The PDK used here is IHP SG13G2 with a modified .lib file: the timing, capacitance and power values were changed, while the .lef, .gds and wire RC files are unchanged. All results below are for the modified .lib, and differ from what the original PDK gives.

## src/rtl/lcd_types_pkg.sv

```systemverilog
// Shared types for the LCD port: bus-engine state encoding, default strobe
// timings and the request bundle coming from the init/id mux.
package lcd_types;

    typedef enum logic [2:0] {
        ST_IDLE,
        ST_SETUP,
        ST_WR_LO,
        ST_WR_HI,
        ST_RD_LO,
        ST_RD_HI,
        ST_DONE
    } lcd_bus_state_t;

    localparam int unsigned LCD_WR_LOW_CYC  = 2;
    localparam int unsigned LCD_WR_HIGH_CYC = 2;
    localparam int unsigned LCD_RD_LOW_CYC  = 8;
    localparam int unsigned LCD_RD_HIGH_CYC = 8;

    typedef struct packed {
        logic [15:0] data;
        logic        we;
        logic        wr;
        logic        lcd_rs;
        logic        id_fm;
        logic        read_color;
    } interface_mux_struct;

endpackage

```

## src/rtl/lcd_phase_timer.sv

```systemverilog
// Loadable down-counter that times each strobe phase; holds at zero.
module lcd_phase_timer #(
    parameter int unsigned CNT_W = 4
) (
    input  logic             clk,
    input  logic             rst_n,
    input  logic             load_i,
    input  logic [CNT_W-1:0] load_val_i,
    output logic             zero_o
);

    logic [CNT_W-1:0] cnt_q;
    logic [CNT_W-1:0] cnt_d;

    always_comb begin
        cnt_d = cnt_q;
        if (load_i) begin
            cnt_d = load_val_i;
        end else if (cnt_q != '0) begin
            cnt_d = cnt_q - 1'b1;
        end
    end

    always_ff @(posedge clk) begin
        if (!rst_n) begin
            cnt_q <= '0;
        end else begin
            cnt_q <= cnt_d;
        end
    end

    assign zero_o = (cnt_q == '0);

endmodule

```

## src/rtl/lcd_bus_driver.sv

```systemverilog
// 8080-style 16-bit LCD bus timing engine. Every output is registered from the
// next-state decode so strobes line up exactly with the FSM state.
module lcd_bus_driver
    import lcd_types::*;
#(
    parameter int unsigned WR_LOW_CYC  = LCD_WR_LOW_CYC,
    parameter int unsigned WR_HIGH_CYC = LCD_WR_HIGH_CYC,
    parameter int unsigned RD_LOW_CYC  = LCD_RD_LOW_CYC,
    parameter int unsigned RD_HIGH_CYC = LCD_RD_HIGH_CYC,
    parameter int unsigned CNT_W       = 4
) (
    input  logic        clk,
    input  logic        rst_n,
    input  logic        we,
    input  logic        wr,
    input  logic        lcd_rs,
    input  logic [15:0] data,
    input  logic        id_fm,
    input  logic        read_color,
    output logic        busy,
    output logic        write_color_ok,
    output logic        init_write_ok,
    output logic [15:0] rdata,
    output logic        rdata_valid,
    output logic        lcd_cs_n,
    output logic        lcd_rs_o,
    output logic        lcd_wr_n,
    output logic        lcd_rd_n,
    output logic [15:0] lcd_data_o,
    output logic        lcd_data_oe,
    input  logic [15:0] lcd_data_i
);

    localparam logic [CNT_W-1:0] WR_LO_LD = CNT_W'(WR_LOW_CYC - 1);
    localparam logic [CNT_W-1:0] WR_HI_LD = CNT_W'(WR_HIGH_CYC - 1);
    localparam logic [CNT_W-1:0] RD_LO_LD = CNT_W'(RD_LOW_CYC - 1);
    localparam logic [CNT_W-1:0] RD_HI_LD = CNT_W'(RD_HIGH_CYC - 1);

    lcd_bus_state_t state_q, state_d;
    logic        wr_q, wr_d, rs_q, rs_d;
    logic [15:0] data_q, data_d, sample_q;
    logic [1:0]  words_q, words_d;
    logic        tmr_load, tmr_zero;
    logic [CNT_W-1:0] tmr_val;

    logic        busy_d, cs_n_d, rs_o_d, wr_n_d, rd_n_d, oe_d;
    logic        init_ok_d, color_ok_d, rvalid_d;
    logic [15:0] data_o_d, rdata_d;

    lcd_phase_timer #(.CNT_W(CNT_W)) u_timer (
        .clk        (clk),
        .rst_n      (rst_n),
        .load_i     (tmr_load),
        .load_val_i (tmr_val),
        .zero_o     (tmr_zero)
    );

    always_comb begin
        state_d = state_q;
        wr_d    = wr_q;
        rs_d    = rs_q;
        data_d  = data_q;
        words_d = words_q;
        case (state_q)
            ST_IDLE: if (we) begin
                state_d = ST_SETUP;
                wr_d    = wr;
                rs_d    = lcd_rs;
                data_d  = data;
                words_d = (!wr && (read_color || id_fm)) ? 2'd2 : 2'd1;
            end
            ST_SETUP: state_d = wr_q ? ST_WR_LO : ST_RD_LO;
            ST_WR_LO: if (tmr_zero) state_d = ST_WR_HI;
            ST_WR_HI: if (tmr_zero) state_d = ST_DONE;
            ST_RD_LO: if (tmr_zero) state_d = ST_RD_HI;
            ST_RD_HI: if (tmr_zero) begin
                words_d = words_q - 2'd1;
                state_d = (words_q == 2'd1) ? ST_DONE : ST_RD_LO;
            end
            ST_DONE:  state_d = ST_IDLE;
            default:  state_d = ST_IDLE;
        endcase

        tmr_load = (state_d != state_q);
        case (state_d)
            ST_WR_LO: tmr_val = WR_LO_LD;
            ST_WR_HI: tmr_val = WR_HI_LD;
            ST_RD_LO: tmr_val = RD_LO_LD;
            ST_RD_HI: tmr_val = RD_HI_LD;
            default:  tmr_val = '0;
        endcase

        // Outputs decode the upcoming state, using the freshly latched request
        // so SETUP already shows RS/data on the cycle right after acceptance.
        busy_d     = (state_d != ST_IDLE) && (state_d != ST_DONE);
        cs_n_d     = !busy_d;
        rs_o_d     = (state_d != ST_IDLE) ? rs_d : 1'b0;
        wr_n_d     = (state_d != ST_WR_LO);
        rd_n_d     = (state_d != ST_RD_LO);
        oe_d       = wr_d && ((state_d == ST_SETUP) || (state_d == ST_WR_LO) ||
                              (state_d == ST_WR_HI));
        data_o_d   = oe_d ? data_d : '0;
        init_ok_d  = (state_d == ST_DONE) && wr_d;
        color_ok_d = init_ok_d && rs_d;
        rvalid_d   = (state_d == ST_DONE) && !wr_d;
        rdata_d    = rvalid_d ? sample_q : rdata;
    end

    always_ff @(posedge clk) begin
        if (!rst_n) begin
            state_q        <= ST_IDLE;
            wr_q           <= 1'b0;
            rs_q           <= 1'b0;
            data_q         <= '0;
            words_q        <= '0;
            sample_q       <= '0;
            busy           <= 1'b0;
            lcd_cs_n       <= 1'b1;
            lcd_rs_o       <= 1'b0;
            lcd_wr_n       <= 1'b1;
            lcd_rd_n       <= 1'b1;
            lcd_data_oe    <= 1'b0;
            lcd_data_o     <= '0;
            init_write_ok  <= 1'b0;
            write_color_ok <= 1'b0;
            rdata_valid    <= 1'b0;
            rdata          <= '0;
        end else begin
            state_q        <= state_d;
            wr_q           <= wr_d;
            rs_q           <= rs_d;
            data_q         <= data_d;
            words_q        <= words_d;
            if ((state_q == ST_RD_LO) && tmr_zero) begin
                sample_q <= lcd_data_i;
            end
            busy           <= busy_d;
            lcd_cs_n       <= cs_n_d;
            lcd_rs_o       <= rs_o_d;
            lcd_wr_n       <= wr_n_d;
            lcd_rd_n       <= rd_n_d;
            lcd_data_oe    <= oe_d;
            lcd_data_o     <= data_o_d;
            init_write_ok  <= init_ok_d;
            write_color_ok <= color_ok_d;
            rdata_valid    <= rvalid_d;
            rdata          <= rdata_d;
        end
    end

endmodule

```

## config.mk

```make
export PLATFORM = ihp-sg13g2
export DESIGN_NAME = lcd_bus_driver
export DESIGN_NICKNAME = d
export VERILOG_FILES = /design/src/rtl/lcd_types_pkg.sv /design/src/rtl/lcd_phase_timer.sv /design/src/rtl/lcd_bus_driver.sv
export SDC_FILE = /design/constraint.sdc
export NUM_CORES = 1
export LEC_CHECK = 0
export ABC_AREA = 1
export BUFFER_PORTS_ARGS = -buffer_cell sg13g2_buf_2
export CAP_MARGIN = 20
export CORE_ASPECT_RATIO = 1.2
export CORE_MARGIN = 25
export CORE_UTILIZATION = 30
export CTS_BUF_LIST = sg13g2_buf_16
export DETAILED_ROUTE_END_ITERATION = 12
export LIB_FILES = /design/modified/sg13g2_stdcell_typ_1p20V_25C.lib
export REMOVE_ABC_BUFFERS = 1
export SLEW_MARGIN = 20
export SYNTH_ARGS = -nofsm -noshare
export SYNTH_HDL_FRONTEND = slang
export SYNTH_SLANG_ARGS = --single-unit
```

## constraint.sdc

```tcl
create_clock -name clk -period 1.5 [get_ports clk]
set_input_delay 0.15 -clock clk [delete_from_list [all_inputs] [get_ports clk]]
set_output_delay 0.15 -clock clk [all_outputs]
set_load 0.03 [all_outputs]
```

## ihp-sg13g2_excerpts/config.mk

```make
# From ihp-sg13g2/config.mk (excerpt)
# The design's config.mk overrides what is set with ?=.
export DONT_USE_CELLS += \
sg13g2_lgcp_1 \
sg13g2_sighold \
sg13g2_slgcp_1 \
sg13g2_dfrbp_2
export CORE_MARGIN ?= 17.5
export PLACE_DENSITY ?= 0.65
export MIN_ROUTING_LAYER    ?= Metal2
export MAX_ROUTING_LAYER    ?= Metal5
```

## ihp-sg13g2_excerpts/tech.lef

```lef
# From ihp-sg13g2/lef/sg13g2_tech.lef (excerpt)
LAYER Metal1
  TYPE ROUTING ;
  DIRECTION HORIZONTAL ;
  PITCH 0.42 ;
  WIDTH 0.16 ;
END Metal1
LAYER Metal2
  TYPE ROUTING ;
  DIRECTION VERTICAL ;
  PITCH 0.48 ;
  WIDTH 0.20 ;
END Metal2
LAYER Metal3
  TYPE ROUTING ;
  DIRECTION HORIZONTAL ;
  PITCH 0.42 ;
  WIDTH 0.20 ;
END Metal3
LAYER Metal4
  TYPE ROUTING ;
  DIRECTION VERTICAL ;
  PITCH 0.48 ;
  WIDTH 0.20 ;
END Metal4
LAYER Metal5
  TYPE ROUTING ;
  DIRECTION HORIZONTAL ;
  PITCH 0.42 ;
  WIDTH 0.20 ;
END Metal5
# From ihp-sg13g2/lef/sg13g2_stdcell.lef (excerpt)
SITE CoreSite
  CLASS CORE ;
  SIZE 0.48 BY 3.78 ;
END CoreSite
```

## ihp-sg13g2_excerpts/setRC.tcl

```tcl
# From ihp-sg13g2/setRC.tcl (excerpt)
# kohm/um and pF/um, for estimates until the routed wires are extracted.
set_layer_rc -layer Metal2 -resistance 2.53519E-03 -capacitance 1.69121E-04
set_layer_rc -layer Metal3 -resistance 1.54329E-03 -capacitance 1.82832E-04
set_layer_rc -layer Metal4 -resistance 6.31424E-04 -capacitance 1.66454E-04
set_layer_rc -layer Metal5 -resistance 6.84051E-04 -capacitance 8.57431E-05
set_wire_rc -signal -resistance 2.07259E-03 -capacitance 1.73072E-04
set_wire_rc -clock -resistance 2.48603E-03 -capacitance 1.44812E-04
```

## ihp-sg13g2_excerpts/modified/cells.lib

```liberty
/* modified .lib (not the original values) */
/* An excerpt, not the whole library; the values are the modified ones that the flow read. It holds,
   for a selection of cell families, the type with the most instances after synthesis of run 1. Some
   cells of the worst setup path after layout of run 1 are included. Delay tables are given for some
   arcs of that path, cut to the rows and columns near its slews and loads. Further tables are
   examples, with their first few index points only. Other cells, attributes and tables are omitted.
   */
/* /design/modified/sg13g2_stdcell_typ_1p20V_25C.lib (modified) */
library (sg13g2_stdcell_typ_1p20V_25C) {
  delay_model : table_lookup;
  capacitive_load_unit (1,pf);
  leakage_power_unit : "1pW";
  time_unit : "1ns";
  voltage_unit : "1V";
  input_threshold_pct_fall : 50;
  input_threshold_pct_rise : 50;
  nom_voltage : 1.2;
  output_threshold_pct_fall : 50;
  output_threshold_pct_rise : 50;
  slew_lower_threshold_pct_fall : 20;
  slew_lower_threshold_pct_rise : 20;
  slew_upper_threshold_pct_fall : 80;
  slew_upper_threshold_pct_rise : 80;
  power_lut_template (POWER_7x7ds1) {
    variable_1 : input_transition_time;
    variable_2 : total_output_net_capacitance;
  }
  lu_table_template (TIMING_DELAY_7x7ds1) {
    variable_1 : input_net_transition;
    variable_2 : total_output_net_capacitance;
  }
  power_lut_template (passive_POWER_7x1ds1) {
    variable_1 : input_transition_time;
  }
  cell (sg13g2_a21oi_1) {
    area : 9.072;
    cell_leakage_power : 161.413;
    pin (Y) {
      direction : "output";
      function : "!((A1*A2)+B1)";
      timing () {
        related_pin : "A1";
        timing_sense : negative_unate;
        timing_type : combinational;
        cell_rise (TIMING_DELAY_7x7ds1) {
          index_1 ("0.0186, 0.0966");
          index_2 ("0.001, 0.0234");
          values ( \
            "0.055354, 0.21087", \
            "0.0857244, 0.249171" \
          );
        }
      }
    }
    pin (A1) {
      direction : "input";
      capacitance : 0.0022303;
      rise_capacitance : 0.00220958;
      fall_capacitance : 0.00225102;
    }
    pin (A2) {
      direction : "input";
      capacitance : 0.00225662;
      rise_capacitance : 0.00229091;
      fall_capacitance : 0.00222234;
    }
    pin (B1) {
      direction : "input";
      capacitance : 0.00212993;
      rise_capacitance : 0.00218211;
      fall_capacitance : 0.00207776;
    }
  }
  cell (sg13g2_buf_1) {
    area : 7.2576;
    cell_leakage_power : 121.349;
    pin (X) {
      direction : "output";
      function : "A";
    }
    pin (A) {
      direction : "input";
      capacitance : 0.00201442;
      rise_capacitance : 0.00204053;
      fall_capacitance : 0.0019883;
    }
  }
  cell (sg13g2_buf_2) {
    area : 9.072;
    pin (X) {
      direction : "output";
      function : "A";
      timing () {
        related_pin : "A";
        timing_sense : positive_unate;
        timing_type : combinational;
        cell_fall (TIMING_DELAY_7x7ds1) {
          index_1 ("0.0186, 0.0966, 0.174, 0.3294");
          index_2 ("0.001, 0.0468");
          values ( \
            "0.0506696, 0.101731", \
            "0.0807828, 0.132924", \
            "0.100581, 0.154303", \
            "0.128512, 0.186183" \
          );
        }
      }
    }
    pin (A) {
      direction : "input";
      capacitance : 0.00233114;
      rise_capacitance : 0.00237007;
      fall_capacitance : 0.00229221;
    }
  }
  cell (sg13g2_dfrbpq_1) {
    area : 48.9888;
    cell_leakage_power : 505.411;
    pin (Q) {
      direction : "output";
      function : "IQ";
      timing () {
        related_pin : "CLK";
        timing_sense : non_unate;
        timing_type : rising_edge;
        cell_rise (TIMING_DELAY_7x7ds1) {
          index_1 ("0.0186, 0.0966");
          index_2 ("0.0234, 0.039, 0.0648");
          values ( \
            "0.192754, 0.230439, 0.292966", \
            "0.225941, 0.263727, 0.325942" \
          );
        }
      }
    }
    pin (CLK) {
      direction : "input";
      capacitance : 0.00238192;
      rise_capacitance : 0.00255364;
      fall_capacitance : 0.00218159;
      internal_power () {
        rise_power (passive_POWER_7x1ds1) {
          index_1 ("0.0186, 0.0966, 0.174");
          values ( \
            "0.0143608, 0.0138587, 0.013893" \
          );
        }
      }
    }
    pin (D) {
      direction : "input";
      capacitance : 0.00122087;
      rise_capacitance : 0.0012122;
      fall_capacitance : 0.00122956;
    }
    pin (RESET_B) {
      direction : "input";
      capacitance : 0.00437453;
      rise_capacitance : 0.00438307;
      fall_capacitance : 0.00436741;
    }
    ff (IQ,IQN) {
      clear : "RESET_B'";
      clocked_on : "CLK";
      next_state : "D";
    }
  }
  cell (sg13g2_inv_1) {
    area : 5.4432;
    cell_leakage_power : 47.2524;
    pin (Y) {
      direction : "output";
      function : "!(A)";
    }
    pin (A) {
      direction : "input";
      capacitance : 0.00309685;
      rise_capacitance : 0.00315274;
      fall_capacitance : 0.00304097;
    }
  }
  cell (sg13g2_inv_2) {
    area : 7.2576;
    pin (Y) {
      direction : "output";
      function : "!(A)";
      timing () {
        related_pin : "A";
        timing_sense : negative_unate;
        timing_type : combinational;
        cell_fall (TIMING_DELAY_7x7ds1) {
          index_1 ("0.0966, 0.174");
          index_2 ("0.001, 0.0468");
          values ( \
            "0.0393508, 0.134836", \
            "0.0494065, 0.173868" \
          );
        }
      }
    }
    pin (A) {
      direction : "input";
      capacitance : 0.00612887;
      rise_capacitance : 0.00623851;
      fall_capacitance : 0.00601922;
    }
  }
  cell (sg13g2_nand2b_1) {
    area : 9.072;
    cell_leakage_power : 117.042;
    pin (Y) {
      direction : "output";
      function : "!(!A_N*B)";
      internal_power () {
        related_pin : "B";
        rise_power (POWER_7x7ds1) {
          index_1 ("0.0186, 0.0966, 0.174");
          index_2 ("0.001, 0.0234");
          values ( \
            "0.00240375, 0.0025839", \
            "0.00223354, 0.00242871", \
            "0.00238695, 0.00235772" \
          );
        }
      }
    }
    pin (A_N) {
      direction : "input";
      capacitance : 0.00204038;
      rise_capacitance : 0.00206761;
      fall_capacitance : 0.00201316;
    }
    pin (B) {
      direction : "input";
      capacitance : 0.00275309;
      rise_capacitance : 0.00286078;
      fall_capacitance : 0.00264541;
    }
  }
  cell (sg13g2_nand3_1) {
    area : 9.072;
    pin (Y) {
      direction : "output";
      function : "!(A*B*C)";
      timing () {
        related_pin : "B";
        timing_sense : negative_unate;
        timing_type : combinational;
        cell_rise (TIMING_DELAY_7x7ds1) {
          index_1 ("0.0186, 0.0966, 0.174");
          index_2 ("0.001, 0.0234");
          values ( \
            "0.027765, 0.0875096", \
            "0.0536242, 0.128238", \
            "0.0678025, 0.161121" \
          );
        }
      }
    }
    pin (A) {
      direction : "input";
      capacitance : 0.00262059;
      rise_capacitance : 0.00265332;
      fall_capacitance : 0.00258786;
    }
    pin (B) {
      direction : "input";
      capacitance : 0.00273864;
      rise_capacitance : 0.00283457;
      fall_capacitance : 0.0026427;
    }
    pin (C) {
      direction : "input";
      capacitance : 0.00271104;
      rise_capacitance : 0.00282123;
      fall_capacitance : 0.00260086;
    }
  }
  cell (sg13g2_nor2_1) {
    area : 7.2576;
    cell_leakage_power : 95.362;
    pin (Y) {
      direction : "output";
      function : "!(A+B)";
      internal_power () {
        related_pin : "B";
        rise_power (POWER_7x7ds1) {
          index_1 ("0.0186, 0.0966, 0.174");
          index_2 ("0.001, 0.0234");
          values ( \
            "0.00234026, 0.00277798", \
            "0.00225287, 0.00251261", \
            "0.00241431, 0.00248944" \
          );
        }
      }
    }
    pin (A) {
      direction : "input";
      capacitance : 0.00258458;
      rise_capacitance : 0.00256035;
      fall_capacitance : 0.0026088;
    }
    pin (B) {
      direction : "input";
      capacitance : 0.0024812;
      rise_capacitance : 0.00254385;
      fall_capacitance : 0.00241854;
    }
  }
  cell (sg13g2_nor3_2) {
    area : 16.3296;
    pin (Y) {
      direction : "output";
      function : "!(A+B+C)";
      timing () {
        related_pin : "B";
        timing_sense : negative_unate;
        timing_type : combinational;
        cell_fall (TIMING_DELAY_7x7ds1) {
          index_1 ("0.0186, 0.0966, 0.174");
          index_2 ("0.001, 0.0468");
          values ( \
            "0.0213169, 0.064811", \
            "0.0434702, 0.103245", \
            "0.0558392, 0.132591" \
          );
        }
      }
    }
    pin (A) {
      direction : "input";
      capacitance : 0.00489574;
      rise_capacitance : 0.00483982;
      fall_capacitance : 0.00495165;
    }
    pin (B) {
      direction : "input";
      capacitance : 0.00488903;
      rise_capacitance : 0.00488763;
      fall_capacitance : 0.00489042;
    }
    pin (C) {
      direction : "input";
      capacitance : 0.00473607;
      rise_capacitance : 0.00488168;
      fall_capacitance : 0.00459046;
    }
  }
  cell (sg13g2_o21ai_1) {
    area : 9.072;
    cell_leakage_power : 165.898;
    pin (Y) {
      direction : "output";
      function : "!((A1+A2)*B1)";
      timing () {
        related_pin : "A1";
        timing_sense : negative_unate;
        timing_type : combinational;
        cell_rise (TIMING_DELAY_7x7ds1) {
          index_1 ("0.0186, 0.0966");
          index_2 ("0.001, 0.0234, 0.039");
          values ( \
            "0.0695152, 0.232572, 0.344223", \
            "0.0991622, 0.266273, 0.378219" \
          );
        }
      }
    }
    pin (A1) {
      direction : "input";
      capacitance : 0.00337155;
      rise_capacitance : 0.00346418;
      fall_capacitance : 0.00327892;
    }
    pin (A2) {
      direction : "input";
      capacitance : 0.0033406;
      rise_capacitance : 0.00352754;
      fall_capacitance : 0.00315366;
    }
    pin (B1) {
      direction : "input";
      capacitance : 0.00320963;
      rise_capacitance : 0.00329962;
      fall_capacitance : 0.00311964;
    }
  }
  cell (sg13g2_tiehi) {
    area : 7.2576;
    cell_leakage_power : 67.3567;
    pin (L_HI) {
      direction : "output";
      function : "1";
    }
  }
  cell (sg13g2_xor2_1) {
    area : 14.5152;
    cell_leakage_power : 262.44;
    pin (X) {
      direction : "output";
      function : "(A^B)";
      timing () {
        related_pin : "A";
        timing_sense : non_unate;
        timing_type : combinational;
        cell_rise (TIMING_DELAY_7x7ds1) {
          index_1 ("0.0186, 0.0966, 0.174");
          index_2 ("0.001, 0.0234");
          values ( \
            "0.0640116, 0.207827", \
            "0.0952002, 0.243906", \
            "0.114287, 0.274277" \
          );
        }
      }
    }
    pin (A) {
      direction : "input";
      capacitance : 0.00419405;
      rise_capacitance : 0.00424396;
      fall_capacitance : 0.00414412;
    }
    pin (B) {
      direction : "input";
      capacitance : 0.003749;
      rise_capacitance : 0.00380824;
      fall_capacitance : 0.00368975;
    }
  }
}
```

Results with the modified .lib:
## Yosys cells after proc, flatten, opt, wreduce, memory -nomap -nowiden

Cells that the tools add are included.

| cells by class | value |
|---|---|
| $add $sub $neg | 2 |
| multiply operators | 0 |
| div/mod/pow operators | 0 |
| magnitude comparators | 0 |
| eq/ne operators | 18 |
| shift operators | 0 |
| mux-type cells | 21 |
| bitwise operators | 0 |
| reductions and logical operators | 24 |

Operator list:

| kind | number |
|---|---|
| $mux W16 | 2 |
| $mux W3 | 6 |
| $pmux W3 S6 | 1 |
| $eq A3 B3 Y1 const B | 5 |
| $eq A3 B2 Y1 const B | 4 |
| $mux W2 | 4 |
| $mux W4 | 2 |
| $logic_and A1 B1 Y1 | 7 |
| $eq A3 B1 Y1 const B | 2 |
| $ne A3 B3 Y1 const B | 2 |
| $pmux W3 S2 | 1 |
| $logic_not A4 Y1 | 1 |
| $mux W1 | 4 |
| $ne A2 B2 Y1 const B | 2 |
| $pmux W2 S2 | 1 |
| $reduce_and A2 Y1 | 2 |
| $reduce_bool A2 Y1 | 2 |
| $reduce_bool A4 Y1 | 1 |
| $reduce_or A2 Y1 | 2 |
| $sub A4 B1 Y4 const B | 1 |
| $logic_not A1 Y1 | 3 |
| $logic_not A3 Y1 | 1 |
| $logic_or A1 B1 Y1 | 3 |
| $ne A3 B2 Y1 const B | 1 |
| other kinds (5) | 5 |

| storage, ports and cells | value |
|---|---|
| register bits after elaboration | 84 |
| latch bits | 0 |
| RAM bits | 0 |
| ROM bits | 0 |
| input port bits | 39 |
| output and inout port bits | 41 |
| memories kept | 0 |

## Logic depth before layout (Yosys ltp)

Gate-level depths: netlist of run 1.

| depth | value |
|---|---|
| depth in word-level cells | 9 |
| depth in mapped cells | 13 |
| depth with buffers taken out | 13 |

## Cells and area by module

Synthesis of run 1 repeated with hierarchy kept, for this count alone.

| second synthesis, totals | value |
|---|---|
| cell total of the unflattened synthesis | 389 |
| area total of the unflattened synthesis | 6738.7 um^2 |

By module, submodules not included:

| module | instances | cells each | area an instance (um^2) | sequential area each (um^2) |
|---|---|---|---|---|
| lcd_bus_driver | 1 | 356 | 6308.7 | 3919.1 |
| lcd_phase_timer | 1 | 33 | 430.0 | 196.0 |

## Least setup slack after synthesis of run 1

No wires, ideal clock.

| timing path | value |
|---|---|
| kind | reg-to-reg |
| from | register state_q[0] |
| to | register rdata[10] |
| arrival | 0.907 ns |
| required time | 1.393 ns |
| setup slack | 0.486 ns |
| stages on the path, launching flop included | 12 |
| cells stage by stage | dfrbpq_1 nand3_1 nor2_1 nand2_1 inv_1 nor3_2 inv_2 nand3_1 nor2_2 buf_8 nor2_1 nor3_2 |

| between the ends | value |
|---|---|
| longest elaborated chain between the ends | 4 |
| elaborated cells between the ends (all ways) | 16 |
| those cells by class | 6 x eq/ne; 7 x mux; 3 x reduce/logical |

RTL lines:

| what | RTL line | text |
|---|---|---|
| start: declaration | lcd_bus_driver.sv:39 | `lcd_bus_state_t state_q, state_d;` |
| start signal: assignment | lcd_bus_driver.sv:129 | `state_q <= state_d;` |
| $eq A3 B3 Y1 (tied with other cells) | lcd_bus_driver.sv:64 | `case (state_q)` |
| $pmux W3 S6 / $mux W1 (equally long branches) | lcd_bus_driver.sv:64 |  |
| $eq A3 B3 Y1 / $logic_not A1 Y1 (equally long branches) | lcd_bus_driver.sv:105 | `rvalid_d = (state_d == ST_DONE) && !wr_d;` |
| $logic_and A1 B1 Y1 (*) | lcd_bus_driver.sv:105 |  |
| end signal: assignment | lcd_bus_driver.sv:147 | `rdata <= rdata_d;` |
| end: declaration | lcd_bus_driver.sv:23 | `output logic [15:0] rdata,` |

Mark *: on every way between the ends. The rest lies on a longest branch, timed or not.
A chain may end at the register's enable or synchronous reset.

## Worst setup path after layout of run 1

| timing path | value |
|---|---|
| from | register state_q[0] |
| to | register rdata[12] |

Same word-level chain as after synthesis.

## The excerpt's cells in the synthesized netlist of run 1

Instances and area:

| cell type | number | area (um^2) |
|---|---|---|
| nor2_1 | 103 | 747.5 |
| dfrbpq_1 | 84 | 4115.1 |
| nand2b_1 | 18 | 163.3 |
| o21ai_1 | 17 | 154.2 |
| inv_1 | 17 | 92.5 |
| nor3_2 | 16 | 261.3 |
| buf_1 | 13 | 94.3 |
| a21oi_1 | 5 | 45.4 |
| buf_2 | 4 | 36.3 |
| nand3_1 | 4 | 36.3 |
| inv_2 | 3 | 21.8 |
| xor2_1 | 2 | 29.0 |
| tiehi | 1 | 7.3 |
| other types (9) | 96 | 892.7 |
| total | 383 | 6697.0 |

## Worst setup path after layout of run 1, arc by arc

Extracted parasitics: loads include the wires, and delays are computed at the effective capacitance, not at the whole load.

| start of the path | value |
|---|---|
| kind | reg-to-reg |
| clock arrival at the launching flip-flop | 0.1577 ns |

Arcs:

| cell type | timing arc | transitions | wire delay to the input (ns) | input transition (ns) | output load (pF) | cell delay (ns) | output arrival (ns) |
|---|---|---|---|---|---|---|---|
| dfrbpq_1 | CLK -> Q | rise -> rise | 0.0000 | 0.0181 | 0.0304 | 0.2091 | 0.3669 |
| inv_2 | A -> Y | rise -> fall | 0.0005 | 0.1122 | 0.0188 | 0.0805 | 0.4479 |
| nand3_1 | B -> Y | fall -> rise | 0.0001 | 0.0580 | 0.0086 | 0.0637 | 0.5117 |
| nor2b_1 | B_N -> Y | rise -> rise | 0.0001 | 0.0573 | 0.0042 | 0.0878 | 0.5996 |
| nor2_1 | B -> Y | rise -> fall | 0.0000 | 0.0458 | 0.0181 | 0.0618 | 0.6615 |
| nor3_2 | A -> Y | fall -> rise | 0.0003 | 0.0558 | 0.0199 | 0.1365 | 0.7983 |
| nand3_1 | A -> Y | rise -> fall | 0.0001 | 0.1283 | 0.0106 | 0.1342 | 0.9325 |
| buf_2 | A -> X | fall -> fall | 0.0002 | 0.1138 | 0.0370 | 0.1262 | 1.0589 |
| buf_1 | A -> X | fall -> fall | 0.0004 | 0.0583 | 0.0305 | 0.1167 | 1.1760 |
| nor3_1 | C -> Y | fall -> rise | 0.0007 | 0.0832 | 0.0070 | 0.1070 | 1.2837 |
| nor3_2 | B -> Y | rise -> fall | 0.0001 | 0.1056 | 0.0022 | 0.0465 | 1.3303 |

| at the end point | value |
|---|---|
| arrival | 1.3303 ns |
| required time | 1.5642 ns |
| setup slack | 0.2339 ns |

Results with the modified .lib:
==> run metrics, run 1 <==
Post-synth top cells=nor2_1 (103), dfrbpq_1 (84), nor3_1 (61); Post-Synthesis Cells=383; post-DP HPWL=10600 um; Final nets=615; post-CTS setup buffer count=0; Inserted Diodes=0; CP Data Arrival Time=1330 ps; maximum number of pins on one net before global-route repair=17; Worst-Skew Late Latency=170 ps; VDD IR max=between 0.008 and 0.009 V; Wirelength per Cell=roughly 22 um; PwrDens=963 nW/um^2; post-synthesis mux area share=0%; Metal4 GRT Util=0%; via-per-instance ratio=a little under 5; CTS Buf Count=17; Placed Instance Area=roughly 8000 um^2; Reg power frac=a little under three fifths; #FFs+latches synth=84; Longest Clk Path Bufs=2; FILL cells=roughly 1300; gpl congestion=0.514; Reg-to-Reg End=rdata[12]$_SDFFE_PN0P_; synth top area cells=dfrbpq_1 (61%), nor2_1 (11%), nor3_1 (8.3%); post-synthesis compound-gate area fraction=2.98%; layout cell share with drive strength beyond 1=approximately 22%; Final Power=8.58 mW; initial drt markers=about 110; Gate power share=17.1%; failing checks=max-fanout violations; Int Power=6.92 mW; clock power share=between 20 and 30%; die area=39800 um^2; Metal2 usage=between 10% and 20%; multi-input combinational cell area=around 2300 um^2; Syn. warnings=1; HP Class=in -> reg; R2R cell count=10; I/O pin count=80; IO buf count=79; Final period util=84.4%; XOR/XNOR share of the synthesized area=0.433%; Initial Utilization=31.1%; Worst R2R Setup Slack=230 ps; final core occ=between 40% and 50%; hold-critical path depth=3; Hold Fails Final Rpt=0; syn avg cell area=17.5 um^2; largest family of logic cells by synthesized area=simple AND/OR/NAND/NOR gates; top-count cell post-synth=nor2_1; final setup violation count=0; DR pass1 iterations=4; post-cts hold buffer count=0; die height=214 um; max cap viols=0; Die Wd=186 um; unrepaired setup endpoints after global routing=no; worst-path maximum fanout=8; Yosys cell types=22; Core Area=21600 um^2; initial antenna violation count=0; H-tree levels=4; Slew @ Worst Pin=between 200 and 250 ps; Metal3 wire len=5840 um; post-synthesis simple-gate area fraction=30.5%; Rows=42; largest area contributor in the netlist=dfrbpq_1; Tmin final=1270 ps; Clock transition at path regs=20 ps; critical path endpoint category=register; Main synth FF type=dfrbpq_1; Lkg Pwr=a little under 1000 nW; register area=between 4000 and 5000 um^2; clk root buf=buf_16; gr usage total=4.65%; Slew HR=between 90 and 100%; vias=2883; CTS sink cnt=between 80 and 90; Metal2 Wirelength=approximately 7000 um; Crit path required time=1560 ps; grt ovf=0; CP startpoint kind=register; Yosys top cell area share=just over 60%; synthesized cell area=6700 um^2; max-fanout violation count=1; Sw Share=between 10% and 20%; FMAX=0.790 GHz; synthesis-to-layout area growth=33.1%; Post-DRT Antenna Nets=0; DRC=0; first-pass GRT wire length=20400 um; Max Slew Vio Count=0; CTS resizes=0; hold endpoint=sample_q[14]$_SDFFE_PN0P_; CP Class=reg -> reg; status=finished with violations; tap cells=0; GRT Max-Usage Layer=Metal2; Final Cell Area=8910 um^2; drt total wl=~13000 um; CTS tree=done; Metal3 Track Usage GR=7.43%; sequential element share of the synthesized area=61.4%; Clock Skews=11.8 ps; Sw Pwr=between 1.5 and 2 mW; reg2reg start=state_q[0]$_SDFF_PN0_; Metal4 wire len=149 um; min-delay src=lcd_data_i[14]; vias in the first global route=3103
## critical path, stage by stage, from the launching register on
cell and delay (ps):
dfrbpq_1 210, inv_2 80, nand3_1 60, nor2b_1 90
nor2_1 60, nor3_2 140, nand3_1 130, buf_2 130
buf_1 120, nor3_1 110, nor3_2 50
## stage by stage
step | setup TNS, ps | setup slack [ps] | hold slack (ps) | instances
after CTS | 0 | 216 | 115 | 586
final | 0 | 234 | 132 | 586
after global placement | 0 | 265 | 246 | 557
after global routing | 0 | 119 | 108 | 586
after detailed placement | 0 | 221 | 245 | 557
after floorplan | -22930 | -676 | 211 | 447
## cell usage in the layout (no fill, tap or decap), types with 6 or more instances in the layout
cell type	n
buf_2	82
nor3_2	16
inv_1	29
dfrbpq_1	84
buf_16	17
nor2_1	103
nand2b_1	18
nor2b_1	6
nor3_1	61
o21ai_1	17
tiehi	84
nand2_1	16
buf_1	27
## worst max path at each step
stage / cells after the start / from / endpoint / slack (ps)
floorplan: 5 / state_q[2]$_SDFF_PN0_ / lcd_data_o[0]$_SDFF_PN0_ / -680
global placement: 10 / state_q[0]$_SDFF_PN0_ / rdata[2]$_SDFFE_PN0P_ / 260
detailed placement: 10 / state_q[0]$_SDFF_PN0_ / rdata[14]$_SDFFE_PN0P_ / 220
CTS: 10 / state_q[0]$_SDFF_PN0_ / rdata[14]$_SDFFE_PN0P_ / 220
global route: 10 / u_timer.cnt_q[0]$_SDFFE_PN0P_ / rdata[14]$_SDFFE_PN0P_ / 120
finish: 10 / state_q[0]$_SDFF_PN0_ / rdata[12]$_SDFFE_PN0P_ / 230
## cell type report
cell class	instances	area share, %
inverters	21	1.40
repair buffers	110	10.7
flip-flops and latches	84	46.2
clock buffers	17	8.65
multi-input cells	258	25.5
clock inverters	12	0.733
tie cells	84	6.84
## cells by family after synthesis
kind of cell,Yosys count
XOR/XNOR,2
other,1
flip-flops,84
buffers and inverters,40
AND/OR/NAND/NOR,234
AO/OA/AOI/OAI,22
## registers in the layout, summed over array words and instances, names as in the netlist, 2 cells and up
name and count:
data_q 16, lcd_data_o 16, rdata 16, sample_q 16, u_timer.cnt_q 4, state_q 3
words_q 2
## per-layer routing
layer,up-vias,share of wire (%)
Metal1,1615,-
Metal2,1245,54
Metal3,23,45
Metal4,0,1.1
Metal5,-,0
## power by group through the flow
stage                     sequential, mW  clock (mW)  combinational, mW
after floorplan                     4.91           0              0.927
final                               4.80        2.31               1.47
after global routing                4.83        2.45               1.67
after CTS                           4.81        2.36               1.48
after global placement              4.83           0               1.46
after detailed placement            4.83           0               1.48
(Power assumes the default switching activity.)
==> inputs of run 2 (changes only) <==
==> constraint.sdc (replaced) <==
create_clock -name clk -period 1.1 [get_ports clk]
set_input_delay 0.11 -clock clk [delete_from_list [all_inputs] [get_ports clk]]
set_output_delay 0.11 -clock clk [all_outputs]
set_load 0.03 [all_outputs]
Results with the modified .lib:
==> run 2 against run 1 <==
Effect of this change: the run ends with max-fanout violations, negative setup slack unresolved; maximum frequency grew 13%; worst setup slack got worse by 260 ps; global-route usage hardly changed; sequential power rose by 37%; critical path depth increased by 2; clock-buffer cell count unchanged; critical endpoint is now rdata[8]$_SDFFE_PN0P_; largest cell class unchanged; highest routed layer unchanged.
==> run metrics, run 2 (synthesis gave the netlist of run 1 again) <==
Final Power=12.5 mW; Slew @ Worst Pin=~220 ps; FMAX=0.889 GHz; Post-DRT Antenna Nets=0; drt total wl=13900 um; Int Power=around 9.9 mW; DR pass1 iterations=4; H-tree levels=4; CP Data Arrival Time=between 1000 and 1500 ps; TNS Setup=-138 ps; Rows=42; Sw Share=between 20% and 30%; tap cells=0; most frequent cells in the layout=buf_2 (95), nor2_1 (88), tiehi (84), dfrbpq_1 (78), buf_1 (46); Gate power share=22.5%; multi-input combinational cell area=roughly 2600 um^2; max cap viols=0; Metal3 Track Usage GR=7.06%; gpl congestion=0.512; IO buf count=just under 80; Metal2 usage=11.9%; via-per-instance ratio=4.77; synthesis-to-layout area growth=45.2%; status=finished with violations; Lkg Pwr=913 nW; initial drt markers=187; Inserted Diodes=0; grt ovf=0; final setup violation count=10; Clock Skews=8.52 ps; clk root buf=buf_16; Worst-Skew Late Latency=between 150 and 200 ps; pre-CTS setup slack=-63.2 ps; vias in the first global route=3122; CP startpoint kind=register; HP Class=in -> reg; register area=~4100 um^2; clock power share=25.1%; Sw Pwr=2.60 mW; maximum number of pins on one net before global-route repair=17; I/O pin count=80; failing checks=max-fanout violations, negative setup slack; first-pass GRT wire length=20300 um; CP Class=reg -> reg; worst-path maximum fanout=4; Die Wd=186 um; Tmin final=1120 ps; CTS tree=done; Hold Fails Final Rpt=0; Initial Utilization=31.1%; hold slack=between 90 and 100 ps; unrepaired setup endpoints after global routing=yes; setup ws final=-24.6 ps; Longest Clk Path Bufs=2; Clock transition at path regs=20 ps; Max Slew Vio Count=0; commonest non-fill, non-tap cell in the layout=buf_2; die height=214 um; layout cell share with drive strength beyond 1=33.4%; gr usage total=4.61%; GRT Max-Usage Layer=Metal2; VDD IR max=0.0275 V; Final period util=102%; die area=between 30000 and 40000 um^2; post-DP HPWL=10600 um; FILL cells=between 1000 and 1500; DRC=0; Final nets=~660; CTS sink cnt=84; Reg power frac=52.4%; max-fanout violation count=1; Slew HR=91.4%; PwrDens=1290 nW/um^2; Wirelength per Cell=22.1 um; Core Area=21600 um^2; CTS Buf Count=17; Crit path required time=1150 ps; critical path endpoint category=register; Metal4 GRT Util=0%; initial antenna violation count=0; vias=between 3000 and 4000
[run 2: changes by cell type in the layout (fill, tap and decap cells not counted), sizes merged]
cell,before,now
buf,127,170
[run 2: per-layer routing]
metal,up-vias,wire length (um)
Metal5,-,0
Metal3,36,5530
Metal1,1702,-
Metal4,0,151
Metal2,1265,8200
[run 2: layout make-up]
cell class | instances | share of cell area [%]
Tie cell | 84 | 6.27
Multi-Input combinational cell | 258 | 26.3
Timing Repair Buffer | 153 | 15.1
Sequential cell | 84 | 42.4
Clock inverter | 12 | 0.672
Clock buffer | 17 | 7.93
Inverter | 21 | 1.36
[run 2: stage by stage]
step | area (um^2) | util, % | cells
4_1_cts | 9200 | 42.6 | 611
2_1_floorplan | 7120 | - | 447
3_5_place_dp | 8250 | 38.3 | 574
5_1_grt | 9730 | 45.1 | 629
3_3_place_gp | 8250 | 38.3 | 574
6_report | 9730 | 45.1 | 629
[run 2: worst max-delay path, cell delays in order (launching register included)]
cell and delay [ps]:
dfrbpq_2 170, nor3_2 100, nand2_2 60, nor2b_1 70, nor2_2 50, nor3_2 110
nand3_1 90, buf_4 80, nor2_2 50, buf_2 70, buf_8 60, nor2_2 30
nor3_2 60
[run 2: power groups by stage]
stage / registers [mW] / clock network, mW / logic [mW]
after floorplan: 6.69 / 0 / 1.26
after global placement: 6.57 / 0 / 2.11
after detailed placement: 6.58 / 0 / 2.17
after CTS: 6.57 / 3.20 / 2.27
after global routing: 6.60 / 3.31 / 3.11
final: 6.57 / 3.14 / 2.82
[run 2: final timing paths]
check	from	end	slack (ps)	cells past startpoint
max	u_timer.cnt_q[2]$_SDFFE_PN0P_	rdata[8]$_SDFFE_PN0P_	-20	12
min reg2reg	rdata[8]$_SDFFE_PN0P_	rdata[8]$_SDFFE_PN0P_	250	2
max reg2reg	u_timer.cnt_q[2]$_SDFFE_PN0P_	rdata[8]$_SDFFE_PN0P_	-20	12
min	lcd_data_i[5]	sample_q[5]$_SDFFE_PN0P_	100	3
[run 2: repair_timing]
action,CTS,global route
resized for setup,14,66
setup buffers,8,23
hold buffers,0,0
pin swaps,6,20
endpoints found under the setup margin,36,43
gates cloned,0,0
